<file path="src/rtl/fwd_ctrl_unit.sv">
// Operand-forwarding and load-use hazard controller for the EX-stage operand muxes.
// Optional FWD_STATS_EN adds saturating stall and forward event counters.
module fwd_ctrl_unit #(
  parameter int REG_ADDR_W   = 4,
  parameter int ZERO_REG_FWD = 0
) (
  input  logic                  clk,
  input  logic                  rst,
  input  logic                  id_valid,
  input  logic [REG_ADDR_W-1:0] id_src_a,
  input  logic [REG_ADDR_W-1:0] id_src_b,
  input  logic                  id_use_a,
  input  logic                  id_use_b,
  input  logic [REG_ADDR_W-1:0] id_dst,
  input  logic                  id_wr_en,
  input  logic                  id_is_load,
  input  logic                  flush,
  output logic                  stall,
  output logic                  ex_valid,
  output logic [1:0]            sel_a,
  output logic [1:0]            sel_b
`ifdef FWD_STATS_EN
  ,
  output logic [15:0]           stall_cnt,
  output logic [15:0]           fwd_cnt
`endif
);

  localparam logic [1:0] SEL_RF    = 2'b00;
  localparam logic [1:0] SEL_EXMEM = 2'b01;
  localparam logic [1:0] SEL_MEMWB = 2'b10;
  localparam logic [1:0] SEL_IDLE  = 2'b11;

  logic [REG_ADDR_W-1:0] ex_dst;
  logic                  ex_wr;
  logic                  ex_load;
  logic                  mem_valid;
  logic [REG_ADDR_W-1:0] mem_dst;
  logic                  mem_wr;

  logic a_hit_ex, a_hit_mem, b_hit_ex, b_hit_mem;
  logic load_ex;
  logic [1:0] next_sel_a, next_sel_b;

  // Register 0 is a constant unless forwarding of it is explicitly enabled.
  function automatic logic src_match(input logic                  v,
                                     input logic                  w,
                                     input logic [REG_ADDR_W-1:0] dst,
                                     input logic [REG_ADDR_W-1:0] src);
    return v & w & (dst == src) & ((src != '0) | (ZERO_REG_FWD != 0));
  endfunction

  // The newest producer (EX) wins over the older one (MEM).
  function automatic logic [1:0] pick_sel(input logic use_op,
                                          input logic hit_ex,
                                          input logic hit_mem);
    if (!use_op)      return SEL_RF;
    else if (hit_ex)  return SEL_EXMEM;
    else if (hit_mem) return SEL_MEMWB;
    else              return SEL_RF;
  endfunction

  always_comb begin
    a_hit_ex   = src_match(ex_valid, ex_wr, ex_dst, id_src_a);
    a_hit_mem  = src_match(mem_valid, mem_wr, mem_dst, id_src_a);
    b_hit_ex   = src_match(ex_valid, ex_wr, ex_dst, id_src_b);
    b_hit_mem  = src_match(mem_valid, mem_wr, mem_dst, id_src_b);
    stall      = id_valid & ~flush & ex_load &
                 ((a_hit_ex & id_use_a) | (b_hit_ex & id_use_b));
    load_ex    = id_valid & ~flush & ~stall;
    next_sel_a = pick_sel(id_use_a, a_hit_ex, a_hit_mem);
    next_sel_b = pick_sel(id_use_b, b_hit_ex, b_hit_mem);
  end

  // MEM always advances; EX takes the ID instruction or becomes a bubble.
  always_ff @(posedge clk or posedge rst) begin
    if (rst) begin
      ex_valid  <= 1'b0;
      ex_dst    <= '0;
      ex_wr     <= 1'b0;
      ex_load   <= 1'b0;
      mem_valid <= 1'b0;
      mem_dst   <= '0;
      mem_wr    <= 1'b0;
      sel_a     <= SEL_IDLE;
      sel_b     <= SEL_IDLE;
    end else begin
      mem_valid <= ex_valid;
      mem_dst   <= ex_dst;
      mem_wr    <= ex_wr;
      if (load_ex) begin
        ex_valid <= 1'b1;
        ex_dst   <= id_dst;
        ex_wr    <= id_wr_en;
        ex_load  <= id_is_load;
        sel_a    <= next_sel_a;
        sel_b    <= next_sel_b;
      end else begin
        ex_valid <= 1'b0;
        ex_wr    <= 1'b0;
        ex_load  <= 1'b0;
        sel_a    <= SEL_IDLE;
        sel_b    <= SEL_IDLE;
      end
    end
  end

`ifdef FWD_STATS_EN
  logic fwd_hit;

  assign fwd_hit = load_ex & ((next_sel_a != SEL_RF) | (next_sel_b != SEL_RF));

  always_ff @(posedge clk or posedge rst) begin
    if (rst) begin
      stall_cnt <= '0;
      fwd_cnt   <= '0;
    end else begin
      if (stall && stall_cnt != 16'hFFFF) stall_cnt <= stall_cnt + 16'd1;
      if (fwd_hit && fwd_cnt != 16'hFFFF) fwd_cnt <= fwd_cnt + 16'd1;
    end
  end
`endif

endmodule

</file>
<file path="config.mk">
export PLATFORM = asap7
export DESIGN_NAME = fwd_ctrl_unit
export DESIGN_NICKNAME = d
export VERILOG_FILES = /design/src/rtl/fwd_ctrl_unit.sv
export SDC_FILE = /design/constraint.sdc
export NUM_CORES = 1
export LEC_CHECK = 0
export ABC_AREA = 1
export BUFFER_PORTS_ARGS = -buffer_cell BUFx2_ASAP7_75t_R
export CORE_MARGIN = 1
export CORE_UTILIZATION = 55
export CORNER = TC
export DETAILED_ROUTE_END_ITERATION = 16
export PLACE_DENSITY = 0.81
export SLEW_MARGIN = 20
export SYNTH_ARGS = -nofsm -noshare
export SYNTH_HDL_FRONTEND = slang
export SYNTH_SLANG_ARGS = --single-unit
</file>
<file path="constraint.sdc">
# times in ps, capacitances in fF
create_clock -name clk -period 515 [get_ports clk]
set_input_delay 77.25 -clock clk [delete_from_list [all_inputs] [get_ports clk]]
set_output_delay 77.25 -clock clk [all_outputs]
set_load 1 [all_outputs]
</file>
<file path="asap7_excerpts/config.mk">
# Some lines of asap7/config.mk
# A value set with ?= is a default, which the design's own settings replace.
export DONT_USE_CELLS          = *x1p*_ASAP7* *xp*_ASAP7*
export DONT_USE_CELLS          += SDF* ICG*
export PLACE_DENSITY ?= 0.60
export MIN_ROUTING_LAYER       ?= M2
export MIN_CLK_ROUTING_LAYER   ?= M4
export MAX_ROUTING_LAYER       ?= M7
</file>
<file path="asap7_excerpts/tech.lef">
# Some lines of asap7/lef/asap7_tech_1x_201209.lef
LAYER M1
  TYPE ROUTING ;
  DIRECTION VERTICAL ;
  PITCH 0.036 ;
  WIDTH 0.018 ;
END M1
LAYER M2
  TYPE ROUTING ;
  DIRECTION HORIZONTAL ;
  WIDTH 0.018 ;
  PITCH 0.045 0.036 ;
END M2
LAYER M3
  TYPE ROUTING ;
  DIRECTION VERTICAL ;
  PITCH 0.036 ;
  WIDTH 0.018 ;
END M3
LAYER M4
  TYPE ROUTING ;
  DIRECTION HORIZONTAL ;
  PITCH 0.048 ;
  WIDTH 0.024 ;
END M4
LAYER M5
  TYPE ROUTING ;
  DIRECTION VERTICAL ;
  PITCH 0.048 ;
  WIDTH 0.024 ;
END M5
LAYER M6
  TYPE ROUTING ;
  DIRECTION HORIZONTAL ;
  PITCH 0.064 ;
  WIDTH 0.032 ;
END M6
LAYER M7
  TYPE ROUTING ;
  DIRECTION VERTICAL ;
  PITCH 0.064 ;
  WIDTH 0.032 ;
  TYPE ROUTING ;
  DIRECTION VERTICAL ;
END M7
# Some lines of asap7/lef/asap7sc7p5t_28_R_1x_220121a.lef
SITE asap7sc7p5t
  CLASS CORE ;
  SIZE 0.054 BY 0.270 ;
END asap7sc7p5t
</file>
<file path="asap7_excerpts/setRC.tcl">
# Some lines of asap7/setRC.tcl
# Resistance in kohm and capacitance in fF, per um of wire. Final timing uses extracted values instead.
set_layer_rc -layer M2 -resistance 4.62311E-02 -capacitance 1.84542E-01
set_layer_rc -layer M3 -resistance 3.63251E-02 -capacitance 1.53955E-01
set_layer_rc -layer M4 -resistance 2.03083E-02 -capacitance 1.89434E-01
set_layer_rc -layer M5 -resistance 1.93005E-02 -capacitance 1.71593E-01
set_layer_rc -layer M6 -resistance 1.18619E-02 -capacitance 1.76146E-01
set_layer_rc -layer M7 -resistance 1.25311E-02 -capacitance 1.47030E-01
set_wire_rc -signal -resistance 3.23151E-02 -capacitance 1.73323E-01
set_wire_rc -clock -resistance 5.13971E-02 -capacitance 1.44549E-01
</file>
<file path="asap7_excerpts/cells.lib">
/* An excerpt, not the whole library; the values are those that the flow read. It holds, for a
   selection of cell families, the type with the most total area after synthesis of run 1. It also
   covers part of the worst setup path after synthesis of run 1. Some of that path's arcs have their
   delay table, in full. All files have the units and conditions of the first. Other cells,
   attributes and tables are omitted. */
/* asap7/lib/NLDM/asap7sc7p5t_INVBUF_RVT_TT_nldm_220122.lib.gz */
library (asap7sc7p5t_INVBUF_RVT_TT_nldm_211120) {
  delay_model : table_lookup;
  capacitive_load_unit (1,ff);
  leakage_power_unit : "1pW";
  time_unit : "1ps";
  voltage_unit : "1V";
  nom_temperature : 25;
  nom_voltage : 0.7;
  operating_conditions (PVT_0P7V_25C) {
    process : 1;
    temperature : 25;
    voltage : 0.7;
  }
  cell (INVx1_ASAP7_75t_R) {
    area : 0.04374;
    leakage_power () {
      value : 51.1588;
    }
    pin (Y) {
      direction : output;
      function : "!A";
      max_capacitance : 46.08;
    }
    pin (A) {
      direction : input;
      capacitance : 0.619928;
    }
  }
}
/* asap7/lib/NLDM/asap7sc7p5t_OA_RVT_TT_nldm_211120.lib.gz */
library (asap7sc7p5t_OA_RVT_TT_nldm_211120) {
  cell (OAI21x1_ASAP7_75t_R) {
    area : 0.11664;
    leakage_power () {
      value : 140.085;
    }
    pin (Y) {
      direction : output;
      function : "(!A1 * !A2) + (!B)";
      max_capacitance : 46.08;
    }
    pin (A1) {
      direction : input;
      capacitance : 1.1124;
    }
    pin (A2) {
      direction : input;
      capacitance : 0.952497;
    }
    pin (B) {
      direction : input;
      capacitance : 1.25069;
    }
  }
}
/* asap7/lib/NLDM/asap7sc7p5t_SEQ_RVT_TT_nldm_220123.lib */
library (asap7sc7p5t_SEQ_RVT_TT_nldm_220123) {
  cell (DFFASRHQNx1_ASAP7_75t_R) {
    area : 0.37908;
    leakage_power () {
      value : 288.555;
    }
    pin (QN) {
      direction : output;
      function : "IQN";
      max_capacitance : 46.08;
    }
    pin (CLK) {
      direction : input;
      capacitance : 0.462899;
    }
    pin (D) {
      direction : input;
      capacitance : 0.561679;
    }
    pin (RESETN) {
      direction : input;
      capacitance : 0.73979;
    }
    pin (SETN) {
      direction : input;
      capacitance : 1.07945;
    }
    ff (IQN,IQNN) {
      clear : "!SETN";
      clocked_on : "CLK";
      next_state : "!D";
      preset : "!RESETN";
    }
  }
}
/* asap7/lib/NLDM/asap7sc7p5t_SIMPLE_RVT_TT_nldm_211120.lib.gz */
library (asap7sc7p5t_SIMPLE_RVT_TT_nldm_211120) {
  lu_table_template (delay_template_7x7_x1) {
    variable_1 : input_net_transition;
    variable_2 : total_output_net_capacitance;
  }
  cell (NAND2x1_ASAP7_75t_R) {
    area : 0.08748;
    pin (Y) {
      direction : output;
      function : "(!A) + (!B)";
      max_capacitance : 46.08;
      timing () {
        related_pin : "B";
        timing_sense : negative_unate;
        timing_type : combinational;
        cell_rise (delay_template_7x7_x1) {
          index_1 ("5, 10, 20, 40, 80, 160, 320");
          index_2 ("0.72, 1.44, 2.88, 5.76, 11.52, 23.04, 46.08");
          values ( \
            "8.419, 11.4826, 17.3441, 28.825, 51.5979, 97.0323, 187.847", \
            "10.162, 13.1686, 19.0423, 30.5922, 53.3917, 98.8044, 189.635", \
            "13.3084, 16.7799, 22.6515, 34.1504, 57.0868, 102.469, 193.251", \
            "17.7759, 22.5123, 29.8862, 41.8162, 64.6018, 110.272, 200.694", \
            "24.1527, 30.6965, 40.686, 55.8825, 79.3889, 124.63, 215.237", \
            "33.4962, 42.2914, 56.0224, 77.1194, 108.249, 155.287, 246.146", \
            "47.5216, 58.9688, 78.0247, 106.629, 149.89, 212.137, 307.112" \
          );
        }
      }
    }
    pin (A) {
      direction : input;
      capacitance : 0.990183;
    }
    pin (B) {
      direction : input;
      capacitance : 0.990331;
    }
  }
  cell (NAND3x1_ASAP7_75t_R) {
    area : 0.16038;
    leakage_power () {
      value : 116.986;
    }
    pin (Y) {
      direction : output;
      function : "(!A) + (!B) + (!C)";
      max_capacitance : 46.08;
    }
    pin (A) {
      direction : input;
      capacitance : 1.29358;
    }
    pin (B) {
      direction : input;
      capacitance : 1.26033;
    }
    pin (C) {
      direction : input;
      capacitance : 1.208;
    }
  }
  cell (NOR2x2_ASAP7_75t_R) {
    area : 0.1458;
    pin (Y) {
      direction : output;
      function : "(!A * !B)";
      max_capacitance : 92.16;
      timing () {
        related_pin : "A";
        timing_sense : negative_unate;
        timing_type : combinational;
        cell_fall (delay_template_7x7_x1) {
          index_1 ("5, 10, 20, 40, 80, 160, 320");
          index_2 ("1.44, 2.88, 5.76, 11.52, 23.04, 46.08, 92.16");
          values ( \
            "8.76278, 11.2455, 16.0231, 25.4734, 44.2764, 81.7924, 156.787", \
            "10.4477, 12.9059, 17.7242, 27.2258, 45.9804, 83.4659, 158.431", \
            "13.5865, 16.426, 21.2654, 30.7164, 49.3939, 86.9304, 161.945", \
            "18.053, 21.9103, 27.9938, 37.7915, 56.8479, 94.0475, 168.771", \
            "24.284, 29.2631, 37.7358, 50.7992, 71.1425, 108.77, 183.167", \
            "32.8852, 39.7277, 51.1371, 69.0059, 96.1744, 137.75, 212.391", \
            "44.9719, 53.9471, 69.1675, 93.7369, 130.099, 186.405, 269.296" \
          );
        }
      }
    }
    pin (A) {
      direction : input;
      capacitance : 1.93079;
    }
    pin (B) {
      direction : input;
      capacitance : 2.05083;
    }
  }
  cell (XNOR2x2_ASAP7_75t_R) {
    area : 0.16038;
    leakage_power () {
      value : 236.537;
    }
    pin (Y) {
      direction : output;
      function : "(A * B) + (!A * !B)";
      max_capacitance : 92.16;
    }
    pin (A) {
      direction : input;
      capacitance : 0.972655;
    }
    pin (B) {
      direction : input;
      capacitance : 0.940348;
    }
  }
}
</file>
# Word level (Yosys, flattened, before mapping)
# Index checks and enable logic that the tools add are counted.
word_totals:
  register_bits: 17
  input_bits: 20
  out_inout_bits: 6
  wordCells: 45
classes:
  eq_ne: 4
  mux: 11
  n_bitwise: 19
  n_reduce_logical: 2
op_table:
  columns: ["operator", "n"]
  rows:
  - ["AND 1 bit", 16]
  - ["== test 4 bit", 4]
  - ["two-way mux 2 bit", 8]
  - ["nonzero test 4 bit", 2]
  - ["two-way mux 1 bit", 3]
  - ["inverter 1 bit", 2]
  - ["OR 1 bit", 1]

# Depth between registers and ports, before layout
# Gate-level depths: netlist of run 1.
depth:
  word_depth: 9
  mapped_depth: 9
  depth_no_buf: 9

# Least setup slack after synthesis of run 1
# Ideal clock, no wire load.
synth_timing:
  kind: "flip-flop to output port"
  startpoint: "register ex_dst[2]"
  endpoint: "output port stall"
  arrival_time_ps: 193.3
  required_time_ps: 437.8
  setup_slack_ps: 244.4
  stages_incl_launch_ff: 7
  path_buffers: 0
  path_cell_list: "DFFASRHQNx1 -> XNOR2x1 -> NOR2x2 -> NAND2x2 -> NOR2x2 -> NAND2x1 -> AOI21x1"
synth_between:
  elab_chain_cells: 6
  word_cells_on_any_way: 10
  classes_between: "2 x eq/ne; 8 x bitwise"
synth_lines:
  columns: ["element", "line", "rtl"]
  rows:
  - ["start: declaration", "34", "logic [REG_ADDR_W-1:0] ex_dst;"]
  - ["start signal: assignment", "93", "ex_dst <= id_dst;"]
  - ["== test 4 bit", "50", "return v & w & (dst == src) & ((src != '0) | (ZERO_REG_FWD != 0));"]
  - ["AND 1 bit (2 in series)", "50", null]
  - ["AND 1 bit", "69", "((a_hit_ex & id_use_a) | (b_hit_ex & id_use_b));"]
  - ["OR 1 bit (*)", "69", null]
  - ["AND 1 bit (*)", "68", "stall = id_valid & ~flush & ex_load &"]
  - ["end: declaration", "18", "output logic stall,"]
# Every way passes the cells marked *; elsewhere a longest branch is shown, timed or not.

# Final worst setup path of run 1
# Same ends and word-level chain as after synthesis.

# The excerpt's cells in the synthesized netlist of run 1
synth_cells_by_type:
  columns: ["lib_cell", "n", "area_um2"]
  rows:
  - ["DFFASRHQNx1", 17, 6.444]
  - ["XNOR2x2", 12, 1.925]
  - ["INVx1", 22, 0.962]
  - ["NAND3x1", 5, 0.802]
  - ["NAND2x1", 8, 0.700]
  - ["OAI21x1", 6, 0.700]
  - ["NOR2x2", 4, 0.583]
  - ["types not in the excerpt (14)", 40, 4.534]
  - ["total", 114, 16.650]

# Cell delays on the worst setup path before layout of run 1
# Ideal clock, no wire load.
synth_launch:
  kind: "flip-flop to output port"
  launch_clk_at_ps: 0.0
synth_path_arcs:
  columns: ["lib_cell", "arc", "edges", "input_transition_ps", "fanout", "load_fF", "arc_delay_ps", "out_arrival_ps"]
  rows:
  - ["DFFASRHQNx1", "CLK->QN", "rise->rise", 0.0, 4, 3.91, 68.3, 68.3]
  - ["XNOR2x1", "A->Y", "rise->rise", 47.9, 1, 1.86, 33.4, 101.7]
  - ["NOR2x2", "A->Y", "rise->fall", 31.8, 1, 2.04, 17.7, 119.4]
  - ["NAND2x2", "B->Y", "fall->rise", 17.6, 2, 3.37, 17.0, 136.4]
  - ["NOR2x2", "B->Y", "rise->fall", 23.1, 2, 1.54, 12.6, 149.1]
  - ["NAND2x1", "B->Y", "fall->rise", 14.9, 2, 1.52, 15.3, 164.3]
  - ["AOI21x1", "A2->Y", "rise->fall", 19.8, 6, 6.85, 29.0, 193.3]
synth_capture:
  arrival_time_ps: 193.3
  required_time_ps: 437.8
  setup_slack_ps: 244.4

==> impl_metrics.yaml, run 1 <==
global_routing:
  grt_pass1_wl_um: 466
  grt_max_degree: 18
  grt_pass1_vias: 1117
  grtUsageTotal: 0.06318
  gr-total-overflow: 0
logic_synthesis:
  synthTopCellsByCount: "INVx1, DFFASRHQNx1, XNOR2x2"
  syn-cell-area_um2: 16.65
  avgSynthCellArea_um2: 0.1461
  synthSimpleGateAreaFrac: 0.2977
  yosysWarnings: 1
  synth.area.top_cells: "DFFASRHQNx1, XNOR2x2, INVx1, NAND3x1, NAND2x1"
  syn_inst: 114
  synth_compound_area_frac: 0.07881
  async_reset_ff_frac: 1.000
  synth_comb_area_leader: "simple AND/OR/NAND/NOR gates"
  yosysMostFrequentCell: "INVx1"
  synth_fa_ha_area_frac: 0
  synthFlopType: "DFFASRHQNx1"
  synth.top_cell.area_share: 0.3870
  synth-seq-area-share: 0.3870
  synth-xor-area-share: 0.1655
  synth_top_area_cell: "DFFASRHQNx1"
  synth_seq_cells: 17
  ys_types: 21
worst_setup_path:
  required_ps: 438
  cp_max_fo: 6
  r2r-start: "ex_dst[2]$_DFFE_PP0P_"
  worstSetupEndpointType: "output pin"
  startpoint_type: "flop"
  cp-startpoint: "ex_dst[2]$_DFFE_PP0P_"
  cp.arrival_ps: 289
  worstSetupPathType: "reg2out"
  reg2regPathDepth: 8
timing:
  finalSetupTns_ps: 0
  finalSetupViolations: 0
  tightest_slew_ps: 152.1
  period_needed_ps: 366.6
  post-route-period-util: 0.7119
  slew_violations: 0
  grt_setup_unrepaired: "no"
  finalClockSkew_ps: 3.553
  final-hold-violation-count: 0
  whs_ps: 44.95
  fmax_mhz: 2727
  slew_headroom: 0.5247
clock_tree:
  cts_buffer_depth: 2
  post_cts_resized: 0
  cts_max_level: 1
  numCtsBuffers: 3
  cts_tree: "built"
  cts.reportedPaths.clkPinSlew_ps: 28
  cts_root_buffer: "BUFx2"
  clock_latency_ps: 44
  cts_hold_repair.buffers: 0
  cts.sinks: 17
  postCtsSetupBuffers: 0
worst_hold_path:
  hold_class: "in2reg"
  hp-start: "id_wr_en"
  hold_path_depth: 2
outcome:
  status: "complete, no violations"
floorplan:
  core.rowCount: 20
  die_width_um: 7.502
  core_area_um2: 29.45
  die_h_um: 7.502
  io_pins: 26
  initial_core_util: 0.5653
  die_area_um2: 56.28
drt:
  m2_length_um: 93
  postRouteAntennaNets: 0
  drt_iter0_markers: 11
  drt_wl_total_um: 259
  drc: 0
  wl_m3_um: 136
  via_per_inst: 5.312
  vias: 1057
  drtPass1Iterations: 2
  dr_wl_m4_um: 15
  top_layer_used: "M5"
  wire_per_inst_um: 1.302
power:
  power.total_w: 0.00008557
  powerDensity_nw_per_um2: 4148
  clkPwrFrac: 0.225
  switching_share: 0.3436
  intPower_w: 0.00005615
  pwr-share-seq: 0.432
  p_comb_frac: 0.343
  power.switching_w: 0.00002941
  leakagePower_nw: 12.38
  max-vdd-ir-drop_mv: 2.119
run:
  cap_violations: 0
finish:
  stdcell_count: 199
  layout.nets: 180
  register_area_um2: 6.444
  utilization: 0.7005
  insertedDiodeCount: 0
  nFillCells: 163
  syn2layout_area_growth_pct: 23.91
  drive_gt1_frac: 0.3522
  multi_input_comb_area_um2: 9.025
placed_design:
  io_buffer_count: 25
  dp_hpwl_um: 228.7
  place_inst: 195
  gp_congestion: 0.4973
[worst max-delay path: stages (launching register included)]
cell and delay (ps):
DFFASRHQNx1 81, XNOR2x1 35, NOR2x2 19, NAND2x2 18, NOR2x2 13, NAND2x1 16, AOI21x1 29, BUFx2 32
[cell type report]
| type | count | area share |
|---|---|---|
| Clock buffer | 4 | 0.01413 |
| Inverter | 24 | 0.05512 |
| Multi-Input combinational cell | 72 | 0.4375 |
| Sequential cell | 17 | 0.3124 |
| Tap cell | 40 | 0.05654 |
| Tie cell | 17 | 0.03604 |
| Timing Repair Buffer | 25 | 0.08834 |
[final timing paths]
kind | end | slack, ps
worst max-delay path | stall | 148
worst min-delay path | ex_wr$_DFF_PP0_ | 45
worst max register to register | sel_a[1]$_DFF_PP1_ | 237
worst min register to register | mem_wr$_DFF_PP0_ | 56
max in group asynchronous | sel_b[1]$_DFF_PP1_ | 382
min in group asynchronous | ex_load$_DFF_PP0_ | 65
[power groups by stage]
| stage | logic [W] | clock network [W] | registers (W) |
|---|---|---|---|
| after floorplan | 0.0000234 | 0 | 0.0000374 |
| after global placement | 0.0000291 | 0 | 0.0000378 |
| after detailed placement | 0.0000294 | 0 | 0.0000379 |
| after CTS | 0.0000295 | 0.0000197 | 0.0000370 |
| after global routing | 0.0000306 | 0.0000210 | 0.0000372 |
| final | 0.0000294 | 0.0000193 | 0.0000369 |
[flip-flops by register name, summed over array words and instances (netlist names)]
register,count
ex_valid,1
sel_b,2
ex_dst,4
ex_load,1
sel_a,2
mem_wr,1
mem_dst,4
ex_wr,1
mem_valid,1
[per-layer routing]
metal,vias up,track usage
M1,416,-
M2,574,0.1268
M3,48,0.1342
M4,19,0.01668
M5,0,0.03037
M6,0,0
M7,-,0
[layout by cell type (no fill, tap or decap)]
cell type	n
OR4x1	1
NAND3x1	5
INVx4	2
DFFASRHQNx1	17
NOR3x1	2
XNOR2x2	12
TIEHIx1	17
XOR2x2	3
XNOR2x1	2
AO21x1	3
NAND2x1	8
AOI21x1	3
NOR2x1	7
INVx1	22
BUFx2	29
OR2x2	1
NAND3x2	1
OAI21x1	6
NOR2x2	4
OR3x1	5
AND3x1	5
NAND2x2	4
[kinds of logic (layout without fill, tap and decap cells)]
group / count (synthesis) / after routing
AOI/OAI and AO/OA: 12 / 12
DFF: 17 / 17
other: 1 / 17
xor gates and xnor gates: 17 / 17
and+or+nand+nor: 43 / 43
buffers and inverters: 24 / 53
[through the flow]
step / setup WS, ps / instance area (um2)
after global routing: 132.7 / 20.63
after floorplan: 244.4 / 17.35
after global placement: 185.2 / 20.34
after CTS: 145.4 / 20.63
after detailed placement: 182.4 / 20.34
final: 148.4 / 20.63
Note: power is estimated with default switching activity, not from simulation.
==> run 2, diff against run 1 <==
--- a/config.mk
+++ b/config.mk
@@ -8,10 +8,10 @@
 export ABC_AREA = 1
 export BUFFER_PORTS_ARGS = -buffer_cell BUFx2_ASAP7_75t_R
 export CORE_MARGIN = 1
-export CORE_UTILIZATION = 55
+export CORE_UTILIZATION = 50
 export CORNER = TC
 export DETAILED_ROUTE_END_ITERATION = 16
-export PLACE_DENSITY = 0.81
+export PLACE_DENSITY = 0.77
 export SLEW_MARGIN = 20
 export SYNTH_ARGS = -nofsm -noshare
 export SYNTH_HDL_FRONTEND = slang
==> constraint.sdc (replaced) <==
# times in ps, capacitances in fF
create_clock -name clk -period 309 [get_ports clk]
set_input_delay 46.35 -clock clk [delete_from_list [all_inputs] [get_ports clk]]
set_output_delay 46.35 -clock clk [all_outputs]
set_load 1 [all_outputs]
==> run 2 against run 1 <==
Non-clock buffer count grew 4. Via count down 3.1%. Routed wire length grew 1.9%. Clock skew fell by 0.27 ps. Global-route usage is 0.054 points lower. Clock power increased by 68%. Critical endpoint unchanged. Highest routed layer unchanged.
==> impl_metrics.yaml, run 2 (same netlist as run 1, synthesis figures left out) <==
drt:
  drt_iter0_markers: 14
  drt_wl_total_um: 264
  vias: 1024
  postRouteAntennaNets: 0
  drtPass1Iterations: 3
  drc: 0
  wire_per_inst_um: 1.288
  via_per_inst: 4.995
power:
  power.total_w: 0.0001445
  max-vdd-ir-drop_mv: 3.760
  leakagePower_nw: 12.93
  powerDensity_nw_per_um2: 6868
timing:
  final-hold-violation-count: 0
  finalSetupTns_ps: 0
  period_needed_ps: 300.6
  slew_violations: 0
  finalSetupViolations: 0
  finalClockSkew_ps: 3.285
  slew_headroom: 0.5305
  fmax_mhz: 3327
  post-route-period-util: 0.9727
  tightest_slew_ps: 150.3
  grt_setup_unrepaired: "no"
global_routing:
  grtUsageTotal: 0.06265
  grt_pass1_wl_um: 467
  grt_pass1_vias: 1068
  gr-total-overflow: 0
  grt_max_degree: 18
worst_setup_path:
  cp.arrival_ps: 254
  r2r-start: "ex_dst[2]$_DFFE_PP0P_"
  required_ps: 263
  startpoint_type: "flop"
  r2r_end: "ex_load$_DFF_PP0_"
  worstSetupPathType: "reg2out"
  cpPeakStageDelay_ps: 78
  crit_slowest_cell: "DFFASRHQNx1"
  worstSetupEndpointType: "output pin"
  cp_max_fo: 4
  reg2regPathDepth: 7
  rrSetupSlack_ps: 28
  path_cells: "OR2x2 -> NAND3x2 -> NOR2x2 -> NAND2x1 -> AOI21x1 -> BUFx2"
finish:
  stdcell_count: 205
  final_common_cell: "BUFx2"
  syn2layout_area_growth_pct: 26.36
  reg_top3: "ex_dst (4), mem_dst (4)"
  insertedDiodeCount: 0
  drive_gt1_frac: 0.3681
  nFillCells: 187
  finish.instance_area_um2: 21.04
  layout.nets: 184
  utilization: 0.6482
  final_cell_mix: "BUFx2, INVx1, DFFASRHQNx1, TIEHIx1, XNOR2x2"
floorplan:
  die_h_um: 7.770
  die_area_um2: 60.37
  io_pins: 26
  core.rowCount: 21
  initial_core_util: 0.5130
  die_width_um: 7.770
  core_area_um2: 32.46
placed_design:
  gp_congestion: 0.4968
  io_buffer_count: 25
  place_inst: 198
  dp_hpwl_um: 233.5
  place_area_um2: 20.48
clock_tree:
  numCtsBuffers: 3
  clock_latency_ps: 44
  cts_buffer_depth: 2
  cts_tree: "built"
  cts.sinks: 17
  cts.reportedPaths.clkPinSlew_ps: 29
  cts_max_level: 1
  cts_root_buffer: "BUFx2"
run:
  cap_violations: 0
outcome:
  status: "complete, no violations"
worst_hold_path:
  whs_endpoint: "ex_wr$_DFF_PP0_"
  hold_path_depth: 2
  hold_class: "in2reg"
  hp-start: "id_wr_en"
## run 2: power by group
part | switching [W] | total (W) | internal [W]
Combinational | 0.0000252 | 0.0000512 | 0.0000260
Clock | 0.0000192 | 0.0000324 | 0.0000132
Sequential | 0.00000514 | 0.0000610 | 0.0000558
## run 2: critical path, delay by kind of cell, from the launching register on
family | cells | cell delay [ps]
and+or+nand+nor | 4 | 92
AOI/OAI and AO/OA | 1 | 16
DFF | 1 | 78
buffers and inverters | 1 | 23
## run 2: repair_timing
item,4_1_cts,5_1_grt
setup buffers,3,0
setup endpoints to repair,1,1
hold buffers,0,0
pin swaps,1,3
endpoints found under the hold margin,0,0
gates resized for setup,0,0
## run 2: how the worst max path moves through the flow
| stage | from | end | slack, ps | depth (start not counted) |
|---|---|---|---|---|
| 2_1_floorplan | ex_dst[2]$_DFFE_PP0P_ | sel_a[1]$_DFF_PP1_ | 48 | 8 |
| 3_3_place_gp | ex_dst[2]$_DFFE_PP0P_ | stall | 32 | 7 |
| 3_5_place_dp | ex_dst[3]$_DFFE_PP0P_ | stall | 29 | 7 |
| 4_1_cts | ex_dst[2]$_DFFE_PP0P_ | stall | 6 | 7 |
| 5_1_grt | ex_dst[0]$_DFFE_PP0P_ | stall | 0.09 | 6 |
| 6_report | ex_dst[0]$_DFFE_PP0P_ | stall | 8 | 6 |
## run 2: cell type report
class                      instances  area [um2]  share of cell area
tie                               17      0.7436             0.03534
clock buffer                       4      0.2916             0.01386
timing repair buffer              29       2.172              0.1033
sequential                        17       6.444              0.3063
inverter                          24       1.137             0.05405
multi-input combinational         72       9.025              0.4290
tap                               42       1.225             0.05821
## run 2: per-layer routing
layer / GRT usage / up-vias / wire, um
M1: - / 426 / -
M2: 0.1333 / 533 / 96
M3: 0.1250 / 48 / 135
M4: 0.02101 / 17 / 17
M5: 0.02834 / 0 / 15
M6: 0 / 0 / 0
M7: 0 / - / 0
## run 2: metrics by stage
step,worst slack [ps],hold slack (ps)
finish,8.423,13.29
floorplan,47.94,48.69
global placement,32.43,57.20
detailed placement,28.96,57.26
global route,0.09176,9.559
CTS,5.550,12.53
